`config.mk`:
```
export PLATFORM = asap7
export DESIGN_NAME = div
export DESIGN_NICKNAME = d
export VERILOG_FILES = /design/src/rtl/div.sv
export SDC_FILE = /design/constraint.sdc
export NUM_CORES = 1
export LEC_CHECK = 0
export BUFFER_PORTS_ARGS = -buffer_cell BUFx4_ASAP7_75t_R
export CAP_MARGIN = 40
export CORE_AREA = 2.5 2.5 23.6 23.8
export CORNER = BC
export CTS_CLUSTER_SIZE = 40
export DETAILED_ROUTE_END_ITERATION = 7
export DIE_AREA = 0 0 26.1 26.3
export HOLD_SLACK_MARGIN = 12.0
export PLACE_DENSITY = 0.78
export SLEW_MARGIN = 15
export SYNTH_ARGS = -nofsm -noshare
export SYNTH_HDL_FRONTEND = slang
export SYNTH_SLANG_ARGS = --single-unit
```
`constraint.sdc`:
```
# times in ps, capacitances in fF
create_clock -name clk -period 317 [get_ports clk]
set_input_delay 15.85 -clock clk [delete_from_list [all_inputs] [get_ports clk]]
set_output_delay 15.85 -clock clk [all_outputs]
set_load 10 [all_outputs]
```
`src/rtl/div.sv`:
```
// Multi-cycle restoring divider: one shift-subtract step per clock on operand
// magnitudes, then a sign-fix cycle. Result is s = {remainder, quotient}.
module div #(
  parameter int WIDTH = 32
) (
  input  logic               clk,
  input  logic               rst_n,
  input  logic               start,
  input  logic               in_is_signed,
  input  logic [WIDTH-1:0]   in_a,
  input  logic [WIDTH-1:0]   in_b,
  output logic               busy,
  output logic               done,
  output logic [2*WIDTH-1:0] s
);

  typedef enum logic [1:0] {IDLE, RUN, FIX, DONE} state_t;

  localparam int CW = $clog2(WIDTH + 1);

  state_t             r_state;
  logic [CW-1:0]      r_cnt;
  logic               r_sgn;
  logic [WIDTH-1:0]   r_a;
  logic [WIDTH-1:0]   r_b;
  logic [WIDTH-1:0]   r_rem;
  logic [WIDTH-1:0]   r_quo;
  logic [WIDTH-1:0]   r_dvs;
  logic               r_busy;
  logic               r_done;
  logic [2*WIDTH-1:0] r_s;

  logic               w_a_neg;
  logic               w_b_neg;
  logic               w_b_zero;
  logic [WIDTH-1:0]   w_a_mag;
  logic [WIDTH-1:0]   w_b_mag;
  logic [WIDTH:0]     w_shift;
  logic [WIDTH:0]     w_diff;
  logic               w_ge;
  logic [WIDTH-1:0]   w_quo_fix;
  logic [WIDTH-1:0]   w_rem_fix;

  assign w_a_neg  = r_sgn & r_a[WIDTH-1];
  assign w_b_neg  = r_sgn & r_b[WIDTH-1];
  assign w_b_zero = (r_b == '0);
  // Negation is modulo 2^WIDTH, so the most-negative value maps onto itself
  // and still reads correctly as an unsigned magnitude.
  assign w_a_mag  = w_a_neg ? (~r_a + 1'b1) : r_a;
  assign w_b_mag  = w_b_neg ? (~r_b + 1'b1) : r_b;

  // Partial remainder stays below the divisor, so WIDTH+1 bits hold the shift.
  assign w_shift  = {r_rem, r_quo[WIDTH-1]};
  assign w_diff   = w_shift - {1'b0, r_dvs};
  assign w_ge     = (w_shift >= {1'b0, r_dvs});

  assign w_quo_fix = (w_a_neg ^ w_b_neg) ? (~r_quo + 1'b1) : r_quo;
  assign w_rem_fix = w_a_neg ? (~r_rem + 1'b1) : r_rem;

  // NOTE: every register in this block uses <= so all of them see the values
  // from before the edge; a blocking = here would chain updates within a cycle.
  always_ff @(posedge clk or negedge rst_n) begin
    if (!rst_n) begin
      r_state <= IDLE;
      r_cnt   <= '0;
      r_sgn   <= 1'b0;
      r_a     <= '0;
      r_b     <= '0;
      r_rem   <= '0;
      r_quo   <= '0;
      r_dvs   <= '0;
      r_busy  <= 1'b0;
      r_done  <= 1'b0;
      r_s     <= '0;
    end else begin
      r_done <= 1'b0;
      case (r_state)
        IDLE, DONE: begin
          if (start) begin
            r_sgn   <= in_is_signed;
            r_a     <= in_a;
            r_b     <= in_b;
            r_cnt   <= '0;
            r_busy  <= 1'b1;
            r_state <= RUN;
          end else begin
            r_state <= IDLE;
          end
        end
        RUN: begin
          // Count 0 loads magnitudes; counts 1..WIDTH are the division steps.
          if (r_cnt == '0) begin
            r_rem <= '0;
            r_quo <= w_a_mag;
            r_dvs <= w_b_mag;
          end else begin
            r_rem <= w_ge ? w_diff[WIDTH-1:0] : w_shift[WIDTH-1:0];
            r_quo <= {r_quo[WIDTH-2:0], w_ge};
          end
          r_cnt <= r_cnt + CW'(1);
          if (r_cnt == CW'(WIDTH)) r_state <= FIX;
        end
        FIX: begin
          r_s     <= w_b_zero ? {r_a, {WIDTH{1'b1}}} : {w_rem_fix, w_quo_fix};
          r_done  <= 1'b1;
          r_busy  <= 1'b0;
          r_state <= DONE;
        end
        default: r_state <= IDLE;
      endcase
    end
  end

  assign busy = r_busy;
  assign done = r_done;
  assign s    = r_s;

endmodule
```
## After elaboration in Yosys (flattened, before gate mapping)

Index checks and enable logic that the tools add are counted.

- Register bits: 235
- Input port bits: 68
- Output and inout port bits: 66

- $add $sub $neg: 6
- $lt $le $gt $ge: 1
- Eq/ne operators: 6
- Mux-type cells: 16
- Bitwise logic cells: 7
- Reductions and logical operators: 10

Operator list:

| cell | count |
|---|---|
| $mux 32 | 7 |
| $add 32x1->32 const B | 4 |
| $not 32->32 | 4 |
| $mux 64 | 1 |
| $ge 33x32->1 | 1 |
| $logic_not 32->1 | 1 |
| $sub 32x32->32 | 1 |
| $pmux 6 s2 | 1 |
| $reduce_and 2->1 | 4 |
| $add 6x1->6 const B | 1 |
| $eq 6x6->1 const B | 1 |
| $logic_not 6->1 | 1 |
| $mux 6 | 1 |
| $pmux 2 s3 | 1 |
| $eq 2x2->1 const B | 2 |
| $ne 2x2->1 const B | 2 |
| $reduce_bool 2->1 | 2 |
| $mux 1 | 3 |
| $and 1x1->1 | 2 |
| $eq 2x1->1 const B | 1 |
| $logic_not 2->1 | 1 |
| $mux 2 | 1 |
| $pmux 1 s2 | 1 |
| $reduce_or 2->1 | 1 |
| $xor 1x1->1 | 1 |

## Logic depth before layout (Yosys ltp)

Gate-level depths: netlist of the first run.

- Depth after elaboration: 4
- Mapped depth: 13
- Gate-level depth less buffers: 13

## Least setup slack after synthesis of the first run

No wires, ideal clock.

- Path type: register to register
- Start: register r_dvs[9]
- End: register r_rem[8]
- Setup time: 14.7 ps
- Arrival time: 306.9 ps
- Required time: 302.3 ps
- Path slack: -4.6 ps
- Stages on the path, launching flop included: 12
- Buffers on the path: 1
- Clock period less this slack: 321.6 ps
- Cells stage by stage: DFFASRHQNx1 -> XNOR2x2 -> AND4x1 -> AND5x2 -> AND4x1 -> AOI211x1 -> NAND3x1 -> OA31x2 -> BUFx6f -> AND3x1 -> XNOR2x2 -> AO22x2

- Cells in the longest elaborated chain, start to end: 3

Ends and longest elaborated chain:

| element | line | RTL |
|---|---|---|
| from (decl) | 28 | `logic [WIDTH-1:0] r_dvs;` |
| from (signal assigned) | 95 | `r_dvs <= w_b_mag;` |
| $ge 33x32->1 | 55 | `assign w_ge = (w_shift >= {1'b0, r_dvs});` |
| $mux 32 | 97 | `r_rem <= w_ge ? w_diff[WIDTH-1:0] : w_shift[WIDTH-1:0];` |
| $mux 32 | 92 | `if (r_cnt == '0) begin` |
| to (signal assigned) | 97 |  |
| to (decl) | 26 | `logic [WIDTH-1:0] r_rem;` |

No other way between the ends.
A chain may end at the register's enable or synchronous reset.

## Final worst setup path of the first run

- Start: register r_rem[28]
- End: register r_rem[19]

- Cells in the longest elaborated chain, start to end: 3

Ends and longest elaborated chain:

| element | line |
|---|---|
| $ge 33x32->1 | 55 |
| $mux 32 | 97 |
| $mux 32 | 92 |

No other way between the ends.

==> results.txt, run 1 <==
Crit path setup slack, layout: -8.35 ps
Clock sinks: 235
LEAKAGE: 181 nW
Clk Latency, worst-skew pair: 80 ps
MaxCap Viol Count: 0
Skew final: 6.68 ps
Die X-Extent: 26.1 um
Final Max Slew Viols: 0
Cell count after synthesis: 1715
RSZ-0062 raised after global routing: true
Crit-path max cell delay: 50 ps
YS warnings: 1
WL/cell: 2.43 um
Synth top area share: 0.370
Achievable frequency: 3.07 GHz
Most common cell after layout, fill and taps aside: BUFx2
IO Pins: 134
Initial Util: 0.542
Drt first-iter violations: 428
Vias: 20470
CTS H-tree lvls: 1
Port Buffers: 133
Total Power: 11.3 mW
CTS tree: done
DR pass1 iterations: 4
Violated checks: setup timing
P per Cell Area: 36200 mW/mm2
Detail Placement HPWL: 4.58 mm
Antenna viol nets, final: 0
Tot GR Track Use: 0.112
Worst slew pin tran: 244 ps
Detail Route M4 WL: 885 um
Worst vdd ir: 0.0122 V
Cell Area, Placed: 275 um2
Final period util: 1.03
Min Clock Period, post-route: 325 ps
TritonCTS buffer count: 29
CP Capture Type: register
DRC Markers: 0
NumNets Final: 2630
Vias in the first global route: 18694
Crit-path leading delay family: simple AND/OR/NAND/NOR gates
Fraction of layout cells with a size suffix above 1: 0.468
N_diodes: 0
Die height: 26.3 um
Largest net degree at the start of global routing: 108
Worst reg2reg setup slack: -8 ps
Synth async-reset ratio: 1.00
GRT overflow: 0
Relative slew slack: 0.237
Max clock buf depth: 3
Synth-to-layout area growth: 30.0%
Routability cong.: 0.606
WS Path Type: register to register
Post-synth top flop: DFFASRHQNx1
Core area: 444 um2
First-pass GRT wire length: 10.1 mm
Required time worst endpoint: 381 ps
Avg Cell Area, Syn: 0.140 um2
Outcome: finished with violations
Setup violators final: 23
Hold slack: 15.7 ps
Placement row count: 78
Via/cell ratio: 7.48
Slowest cell on the critical path: DFFASRHQNx1
Worst EP arrival: 390 ps
Commonest non-fill, non-tap cells in the layout: 391 x BUFx2, 238 x AO21x1, 235 x DFFASRHQNx1, 235 x TIEHIx1, 162 x BUFx3
Clock slew at reported path FFs: 14 ps
Crit start category: register
Largest area contributor in the netlist: DFFASRHQNx1
Critical path peak fanout: 8
Worst hold path class: primary input to register
Mapped Area: 240 um2
Top cells by area, synth: DFFASRHQNx1 37%, XNOR2x2 9.1%, AO21x1 8.7%
Clk root buf: BUFx4
Hold Fails Final Rpt: 0
Number of distinct library cells after synthesis: 48
Most frequent CP cell: AND4x1
DIE AREA: 686 um2
Util after Layout: 0.705
Bufs and invs on worst path: 1
Wire length on M3: 3.48 mm
Cells along the critical path: XNOR2x2, AND4x1, AND5x2, AND4x1, AOI211x1, NAND3x1, OA33x2, BUFx6f, AND4x1, XNOR2x2, AO22x2
Seq cells post-synth: 235
Seq/Total Area, Yosys: 0.370
Total wire length: 6.66 mm
Finished Cell Area: 313 um2
WL M2: 2.11 mm
## per-layer routing
layer / vias up / share of wire / GRT usage
M7: - / 0 / 0
M3: 1715 / 0.52 / 0.244
M2: 11201 / 0.32 / 0.250
M6: 0 / 0 / 0
M4: 184 / 0.13 / 0.0251
M5: 0 / 0.027 / 0.0210
M1: 7370 / - / -
## synth_stat cells, types with 12 or more instances
master and instances:
AO21x1 238, DFFASRHQNx1 235, INVx1 144, XNOR2x2 136, NOR2x1 100, AND3x1 97
AND2x2 96, BUFx2 89, OA21x2 56, OR3x1 51, OA211x2 49, NAND2x1 46
AOI21x1 45, OAI21x1 40, XOR2x2 39, AND4x1 38, AO22x1 23, OR2x2 21
AO221x1 18, AOI22x1 18, BUFx6f 14, MAJx2 14, XNOR2x1 14, AND5x1 13
AO22x2 12
## where the power goes
part | internal, mW | total [mW] | switching [mW]
registers | 1.74 | 2.31 | 0.571
logic | 4.60 | 8.01 | 3.41
clock network | 0.567 | 0.994 | 0.427
total | 6.91 | 11.3 | 4.41
## sequential cells by signal, indices dropped and copies added (netlist names), 2 cells and up
name,count
r_b,32
r_state,2
r_a,32
r_quo,32
r_rem,32
r_dvs,32
r_cnt,6
s,64
## path summary, 6_finish.rpt
check / from / to / cells after the start
min in group asynchronous: rst_n / r_a[26] / 8
max in group asynchronous: rst_n / r_b[1] / 8
setup / recovery: r_rem[28] / r_rem[19] / 11
hold / removal: in_a[27] / r_a[27] / 7
hold reg to reg: s[59] / s[59] / 1
setup reg to reg: r_rem[28] / r_rem[19] / 11
## metrics by stage
| stage | setup TNS, ps | std cells | setup slack [ps] |
|---|---|---|---|
| 2_1_floorplan | 0 | 1949 | 0.666 |
| 3_3_place_gp | 0 | 2292 | 3.89 |
| 3_5_place_dp | -3.82 | 2293 | -2.10 |
| 4_1_cts | -14.0 | 2726 | -3.25 |
| 5_1_grt | -161 | 2735 | -9.80 |
| 6_report | -104 | 2735 | -8.35 |
## cell families after synthesis
family | share of synthesized area
flip-flops | 0.370
AO/OA/AOI/OAI | 0.245
AND/OR/NAND/NOR | 0.183
adder cells (fa/ha/maj) | 0.00849
other | 0.000182
buffers and inverters | 0.0663
XOR/XNOR | 0.127
## worst reg2reg max path, stage by stage (launching register included)
cell and delay, ps:
DFFASRHQNx1 50, XNOR2x2 27, AND4x1 28, AND5x2 29, AND4x1 25, AOI211x1 19, NAND3x1 19, OA33x2 33
BUFx6f 20, AND4x1 25, XNOR2x2 21, AO22x2 16
## layout make-up
cell class	count	area [um2]
inverters	145	6.39
tie cells	235	10.3
multi-input cells	1220	136
flip-flops and latches	235	89.1
fillers	1981	131
clock buffers	46	7.04
clock inverters	3	0.262
well taps	156	4.55
repair buffers	695	58.8
## what timing repair did
item	in CTS	in global routing
hold buffers	378	3
resized for setup	6	13
setup buffers	5	4
cloned	1	0
setup endpoints to repair	21	50
hold endpoints to repair	308	3
pin swaps	6	7
Note: power is estimated with default switching activity, not from simulation.
==> run 2: changes to the inputs <==
- SKIP_CTS_REPAIR_TIMING: default -> 1
==> run 2 against run 1 <==
The run still ends with setup timing unresolved. Sequential share of layout area decreased by 0.069 points. Die area unchanged. Largest cell class unchanged. Clock skew decreased by 0.19 ps. Combinational power about the same.
==> results.txt, run 2 (synthesis gave the netlist of run 1 again) <==
Worst slew pin tran: 184 ps (was 244 ps)
# fillers: 1974 (was 1981)
LEAKAGE: 181 nW (about the same)
Cells along the critical path: XNOR2x2, AND4x1, AND5x2, AND4x1, AOI211x1, NAND3x1, OA33x2, BUFx6f, AND3x1, XNOR2x2, AO22x1 (was XNOR2x2, AND4x1, AND5x2, AND4x1, AOI211x1, NAND3x1, OA33x2, BUFx6f, AND4x1, XNOR2x2, AO22x2)
Detail Placement HPWL: 4.58 mm (unchanged)
TritonCTS buffer count: 29 (unchanged)
Die X-Extent: 26.1 um (unchanged)
Slowest cell on the critical path: DFFASRHQNx1 (unchanged)
Final period util: 1.04 (was 1.03)
Die height: 26.3 um (unchanged)
WS Path Type: register to register (unchanged)
Max clock buf depth: 3 (unchanged)
Clock slew at reported path FFs: 14 ps (about the same)
Register Area: 89.1 um2 (unchanged)
Vias: 20598 (was 20470)
Util after Layout: 0.707 (was 0.705)
Most common cell after layout, fill and taps aside: BUFx2 (unchanged)
Synth-to-layout area growth: 30.3% (was 30.0%)
Routability cong.: 0.606 (unchanged)
Core area: 444 um2 (unchanged)
DRC Markers: 0 (unchanged)
P per Cell Area: 36200 mW/mm2 (about the same)
Placement row count: 78 (unchanged)
DP Worst Slack: -2.10 ps (unchanged)
Crit-path leading delay family: simple AND/OR/NAND/NOR gates (unchanged)
Setup violators final: 23 (unchanged)
Worst vdd ir: 0.0127 V (was 0.0122 V)
NumNets Final: 2641 (was 2630)
Critical path peak fanout: 18 (was 8)
Area of the multi-input gates: 136 um2 (about the same)
Violated checks: setup timing (unchanged)
Total wire length: 6.71 mm (was 6.66 mm)
Final Max Slew Viols: 0 (unchanged)
Crit start category: register (unchanged)
First-pass GRT wire length: 8.95 mm (was 10.1 mm)
DIE AREA: 686 um2 (unchanged)
Clock sinks: 235 (unchanged)
Via/cell ratio: 7.50 (was 7.48)
Clk Latency, worst-skew pair: 80 ps (about the same)
Port Buffers: 133 (unchanged)
WL M2: 2.13 mm (was 2.11 mm)
Hold Fails Final Rpt: 0 (unchanged)
MaxCap Viol Count: 0 (unchanged)
Max reg flops: 64 (unchanged)
Largest net degree at the start of global routing: 108 (unchanged)
Detail Route M4 WL: 884 um (was 885 um)
Relative slew slack: 0.424 (was 0.237)
Fraction of layout cells with a size suffix above 1: 0.471 (was 0.468)
GRT overflow: 0 (unchanged)
N_diodes: 0 (unchanged)
Worst EP arrival: 391 ps (was 390 ps)
DR pass1 iterations: 4 (unchanged)
Achievable frequency: 3.04 GHz (was 3.07 GHz)
CTS tree: done (unchanged)
IO Pins: 134 (unchanged)
Required time worst endpoint: 379 ps (was 381 ps)
Vias in the first global route: 16423 (was 18694)
Min Clock Period, post-route: 329 ps (was 325 ps)
Initial Util: 0.542 (unchanged)
Tot GR Track Use: 0.0992 (was 0.112)
Wire length on M3: 3.51 mm (was 3.48 mm)
CP Capture Type: register (unchanged)
Hold slack: 15.7 ps (about the same)
CTS H-tree lvls: 1 (unchanged)
RSZ-0062 raised after global routing: true (unchanged)
Outcome: finished with violations (unchanged)
Skew final: 6.50 ps (was 6.68 ps)
Crit path setup slack, layout: -11.9 ps (was -8.35 ps)
Bufs and invs on worst path: 1 (unchanged)
Clk root buf: BUFx4 (unchanged)
Post-route insts no fill: 2746 (was 2735)
WL/cell: 2.44 um (was 2.43 um)
Crit-path max cell delay: 50 ps (about the same)
Placed Instances: 2293 (unchanged)
Commonest non-fill, non-tap cells in the layout: 403 x BUFx2, 238 x AO21x1, 235 x DFFASRHQNx1, 235 x TIEHIx1, 163 x BUFx3 (was 391 x BUFx2, 238 x AO21x1, 235 x DFFASRHQNx1, 235 x TIEHIx1, 162 x BUFx3)
Antenna viol nets, final: 0 (unchanged)
Drt first-iter violations: 388 (was 428)
Worst hold path class: primary input to register (unchanged)
-- run 2: changes by cell type in the layout (fill, tap and decap cells not counted), sizes merged --
cell  before  now
BUF      741  752
-- run 2: worst min-delay path, delay by kind of cell --
kind,cells,cell delay (ps)
buffers and inverters,6,78
AOI/OAI and AO/OA,1,14
-- run 2: worst paths after layout --
| path | startpoint | endpoint | slack, ps | cells past startpoint |
|---|---|---|---|---|
| min reg2reg | s[21] | s[21] | 39 | 1 |
| max | r_rem[28] | r_rem[2] | -12 | 11 |
| min | in_a[29] | r_a[29] | 16 | 7 |
| max in group asynchronous | rst_n | s[35] | 210 | 9 |
| min in group asynchronous | rst_n | s[57] | 21 | 8 |
| max reg2reg | r_rem[28] | r_rem[2] | -12 | 11 |
-- run 2: through the flow --
step | TNS [ps] | area, um2 | power, mW
finish | -154 | 313 | 11.3
global route | -217 | 313 | 11.6
CTS | -53.3 | 283 | 10.8
detailed placement | -3.82 | 275 | 9.84
global placement | 0 | 275 | 9.74
floorplan | 0 | 251 | 8.64
-- run 2: where the power goes --
| group | switching [mW] | internal (mW) |
|---|---|---|
| Sequential | 0.572 | 1.74 |
| Combinational | 3.42 | 4.61 |
| Clock | 0.426 | 0.567 |
| Total | 4.42 | 6.92 |
-- run 2: layout make-up --
| cell class | instances | share of cell area |
|---|---|---|
| Clock inverter | 3 | 0.000837 |
| Timing Repair Buffer | 706 | 0.190 |
| Inverter | 145 | 0.0204 |
| Sequential cell | 235 | 0.284 |
| Tie cell | 235 | 0.0328 |
| Tap cell | 156 | 0.0145 |
| Multi-Input combinational cell | 1220 | 0.435 |
| Clock buffer | 46 | 0.0225 |
-- run 2: routing by layer --
layer  global-route usage  share of wire  vias to the layer above
M6                      0              0                        0
M5                 0.0199          0.027                        0
M2                  0.231           0.32                    11270
M4                 0.0275           0.13                      190
M1                      -              -                     7392
M7                      0              0                        -
M3                  0.204           0.52                     1746
==> run 3: changes to the inputs <==
- PLACE_DENSITY: 0.78 -> 0.75
- SLEW_MARGIN: 15 -> default
- clock period: 317 -> 370 ps (I/O delays scaled with it)
==> run 3 against run 2 <==
The flow now finishes without violations. Flip-flop and latch count unchanged. Non-clock buffer count shrank 136. Fmax shrank 8.0%. First-iteration DRC count increased by 39%. Die area did not move. Register-to-register slack gained 24 ps. Setup slack improved by 24 ps. Critical path type unchanged.
==> results.txt, run 3 (synthesis gave the netlist of run 1 again) <==
Final Max Slew Viols: 0 (unchanged)
Placed Instances: 2199 (was 2293)
CTS H-tree lvls: 1 (unchanged)
Largest net degree at the start of global routing: 69 (was 108)
Most common cell after layout, fill and taps aside: BUFx2 (unchanged)
Total wire length: 6.39 mm (was 6.71 mm)
Min Clock Period, post-route: 357 ps (was 329 ps)
Critical path peak fanout: 14 (was 18)
Achievable frequency: 2.80 GHz (was 3.04 GHz)
Cell Area, Placed: 267 um2 (was 275 um2)
Reg power frac: 0.226 (was 0.204)
Post-Route Setup TNS: 0 ps (was -154 ps)
Routability cong.: 0.621 (was 0.606)
NetSw: 3.66 mW (was 4.42 mW)
NumNets Final: 2505 (was 2641)
Clock slew at reported path FFs: 14 ps (about the same)
Worst slew pin tran: 249 ps (was 184 ps)
Post-route insts no fill: 2613 (was 2746)
Placement row count: 78 (unchanged)
Worst EP arrival: 420 ps (was 391 ps)
LEAKAGE: 170 nW (was 181 nW)
GRT overflow: 0 (unchanged)
Final period util: 0.966 (was 1.04)
N_diodes: 0 (unchanged)
DIE AREA: 686 um2 (unchanged)
Vias in the first global route: 15626 (was 16423)
P per Cell Area: 30900 mW/mm2 (was 36200 mW/mm2)
Combinational power share: 0.678 (was 0.709)
Clock power share: 0.096 (was 0.088)
WL/cell: 2.45 um (was 2.44 um)
Internal cell power: 5.64 mW (was 6.92 mW)
RSZ-0062 raised after global routing: false (was true)
# fillers: 2074 (was 1974)
Die height: 26.3 um (unchanged)
Drt first-iter violations: 538 (was 388)
Net Sw Frac: 0.394 (was 0.390)
Core area: 444 um2 (unchanged)
Tot GR Track Use: 0.0965 (was 0.0992)
Fraction of layout cells with a size suffix above 1: 0.437 (was 0.471)
Finished Cell Area: 301 um2 (was 313 um2)
Slowest cell on the critical path: DFFASRHQNx1 (unchanged)
Synth-to-layout area growth: 25.1% (was 30.3%)
Crit path setup slack, layout: 12.5 ps (was -11.9 ps)
DP Worst Slack: 24.6 ps (was -2.10 ps)
Required time worst endpoint: 433 ps (was 379 ps)
Vias: 19754 (was 20598)
Max clock buf depth: 3 (unchanged)
Clk Latency, worst-skew pair: 80 ps (about the same)
DRC Markers: 0 (unchanged)
Clk root buf: BUFx4 (unchanged)
WS Path Type: register to register (unchanged)
Crit-path max cell delay: 61 ps (was 50 ps)
Setup violators final: 0 (was 23)
Worst vdd ir: 0.00949 V (was 0.0127 V)
Worst hold path class: primary input to register (unchanged)
IO Pins: 134 (unchanged)
Die X-Extent: 26.1 um (unchanged)
Relative slew slack: 0.223 (was 0.424)
Detail Placement HPWL: 4.38 mm (was 4.58 mm)
Max reg flops: 64 (unchanged)
Hold Fails Final Rpt: 0 (unchanged)
MaxCap Viol Count: 0 (unchanged)
Reg2reg path depth: 10 (was 11)
Clock sinks: 235 (unchanged)
Outcome: completed (was finished with violations)
Via/cell ratio: 7.56 (was 7.50)
Cells along the critical path: INVx2, OA211x2, AO211x2, AO221x1, NAND3x1, AOI21x1, OA33x2, NAND2x2, OA31x2, OR3x1 (was XNOR2x2, AND4x1, AND5x2, AND4x1, AOI211x1, NAND3x1, OA33x2, BUFx6f, AND3x1, XNOR2x2, AO22x1)
Hold Path Stages: 7 (unchanged)
Initial Util: 0.542 (unchanged)
CP Capture Type: register (unchanged)
Skew final: 7.04 ps (was 6.50 ps)
Commonest non-fill, non-tap cells in the layout: 373 x BUFx2, 238 x AO21x1, 235 x DFFASRHQNx1, 235 x TIEHIx1, 144 x INVx1 (was 403 x BUFx2, 238 x AO21x1, 235 x DFFASRHQNx1, 235 x TIEHIx1, 163 x BUFx3)
First-pass GRT wire length: 8.68 mm (was 8.95 mm)
DR pass1 iterations: 4 (unchanged)
Port Buffers: 133 (unchanged)
CTS tree: done (unchanged)
Crit start category: register (unchanged)
TritonCTS buffer count: 29 (unchanged)
Antenna viol nets, final: 0 (unchanged)
Util after Layout: 0.678 (was 0.707)
[run 3: changes by cell type in the layout (fill, tap and decap cells not counted), moves of 2 or more]
cell,delta
BUFx16f,-2
AND3x1,+4
BUFx8,+2
BUFx6f,-9
AO221x1,+2
BUFx2,-30
BUFx3,-94
INVx1,+2
AO221x2,-2
INVx2,-2
AND3x4,-3
[run 3: power groups by stage]
stage	clock [mW]	combinational, mW	sequential (mW)
floorplan	0	5.44	1.96
global placement	0	5.94	2.10
detailed placement	0	5.98	2.10
CTS	0.896	6.00	2.08
global route	0.933	6.49	2.12
finish	0.897	6.30	2.10
[run 3: worst paths after layout]
kind | from | to | slack, ps
worst max-delay path | r_rem[6] | r_rem[30] | 13
worst min-delay path | in_a[7] | r_a[7] | 16
worst max register to register | r_rem[6] | r_rem[30] | 13
worst min register to register | s[59] | s[59] | 38
max in group asynchronous | rst_n | r_b[1] | 233
min in group asynchronous | rst_n | s[61] | 20
[run 3: layout make-up]
| cell class | instances | area, um2 | share of cell area |
|---|---|---|---|
| Clock buffer | 50 | 7.70 | 0.0256 |
| Tie cell | 235 | 10.3 | 0.0342 |
| Clock inverter | 2 | 0.190 | 0.000630 |
| Inverter | 145 | 6.36 | 0.0211 |
| Tap cell | 156 | 4.55 | 0.0151 |
| Timing Repair Buffer | 570 | 47.1 | 0.156 |
| Sequential cell | 235 | 89.1 | 0.296 |
| Multi-Input combinational cell | 1220 | 136 | 0.451 |
[run 3: worst max-delay path: cells and delay by family (launching register included)]
kind	cells	cell delay, ps
AO/OA/AOI/OAI	6	187
AND/OR/NAND/NOR	3	70
flip-flops	1	61
buffers and inverters	1	17
[run 3: layer usage]
layer | global-route usage | up-vias | routed length [um]
M1 | - | 7122 | -
M2 | 0.224 | 10936 | 2080
M3 | 0.200 | 1534 | 3310
M4 | 0.0276 | 162 | 807
M5 | 0.0177 | 0 | 198
M6 | 0 | 0 | 0
M7 | 0 | - | 0
[run 3: through the flow]
step | total power [mW] | hold WS [ps]
2_1_floorplan | 7.40 | 1.60
4_1_cts | 8.98 | -51.9
3_3_place_gp | 8.04 | 33.5
6_report | 9.30 | 16.2
5_1_grt | 9.55 | 12.0
3_5_place_dp | 8.09 | 32.5
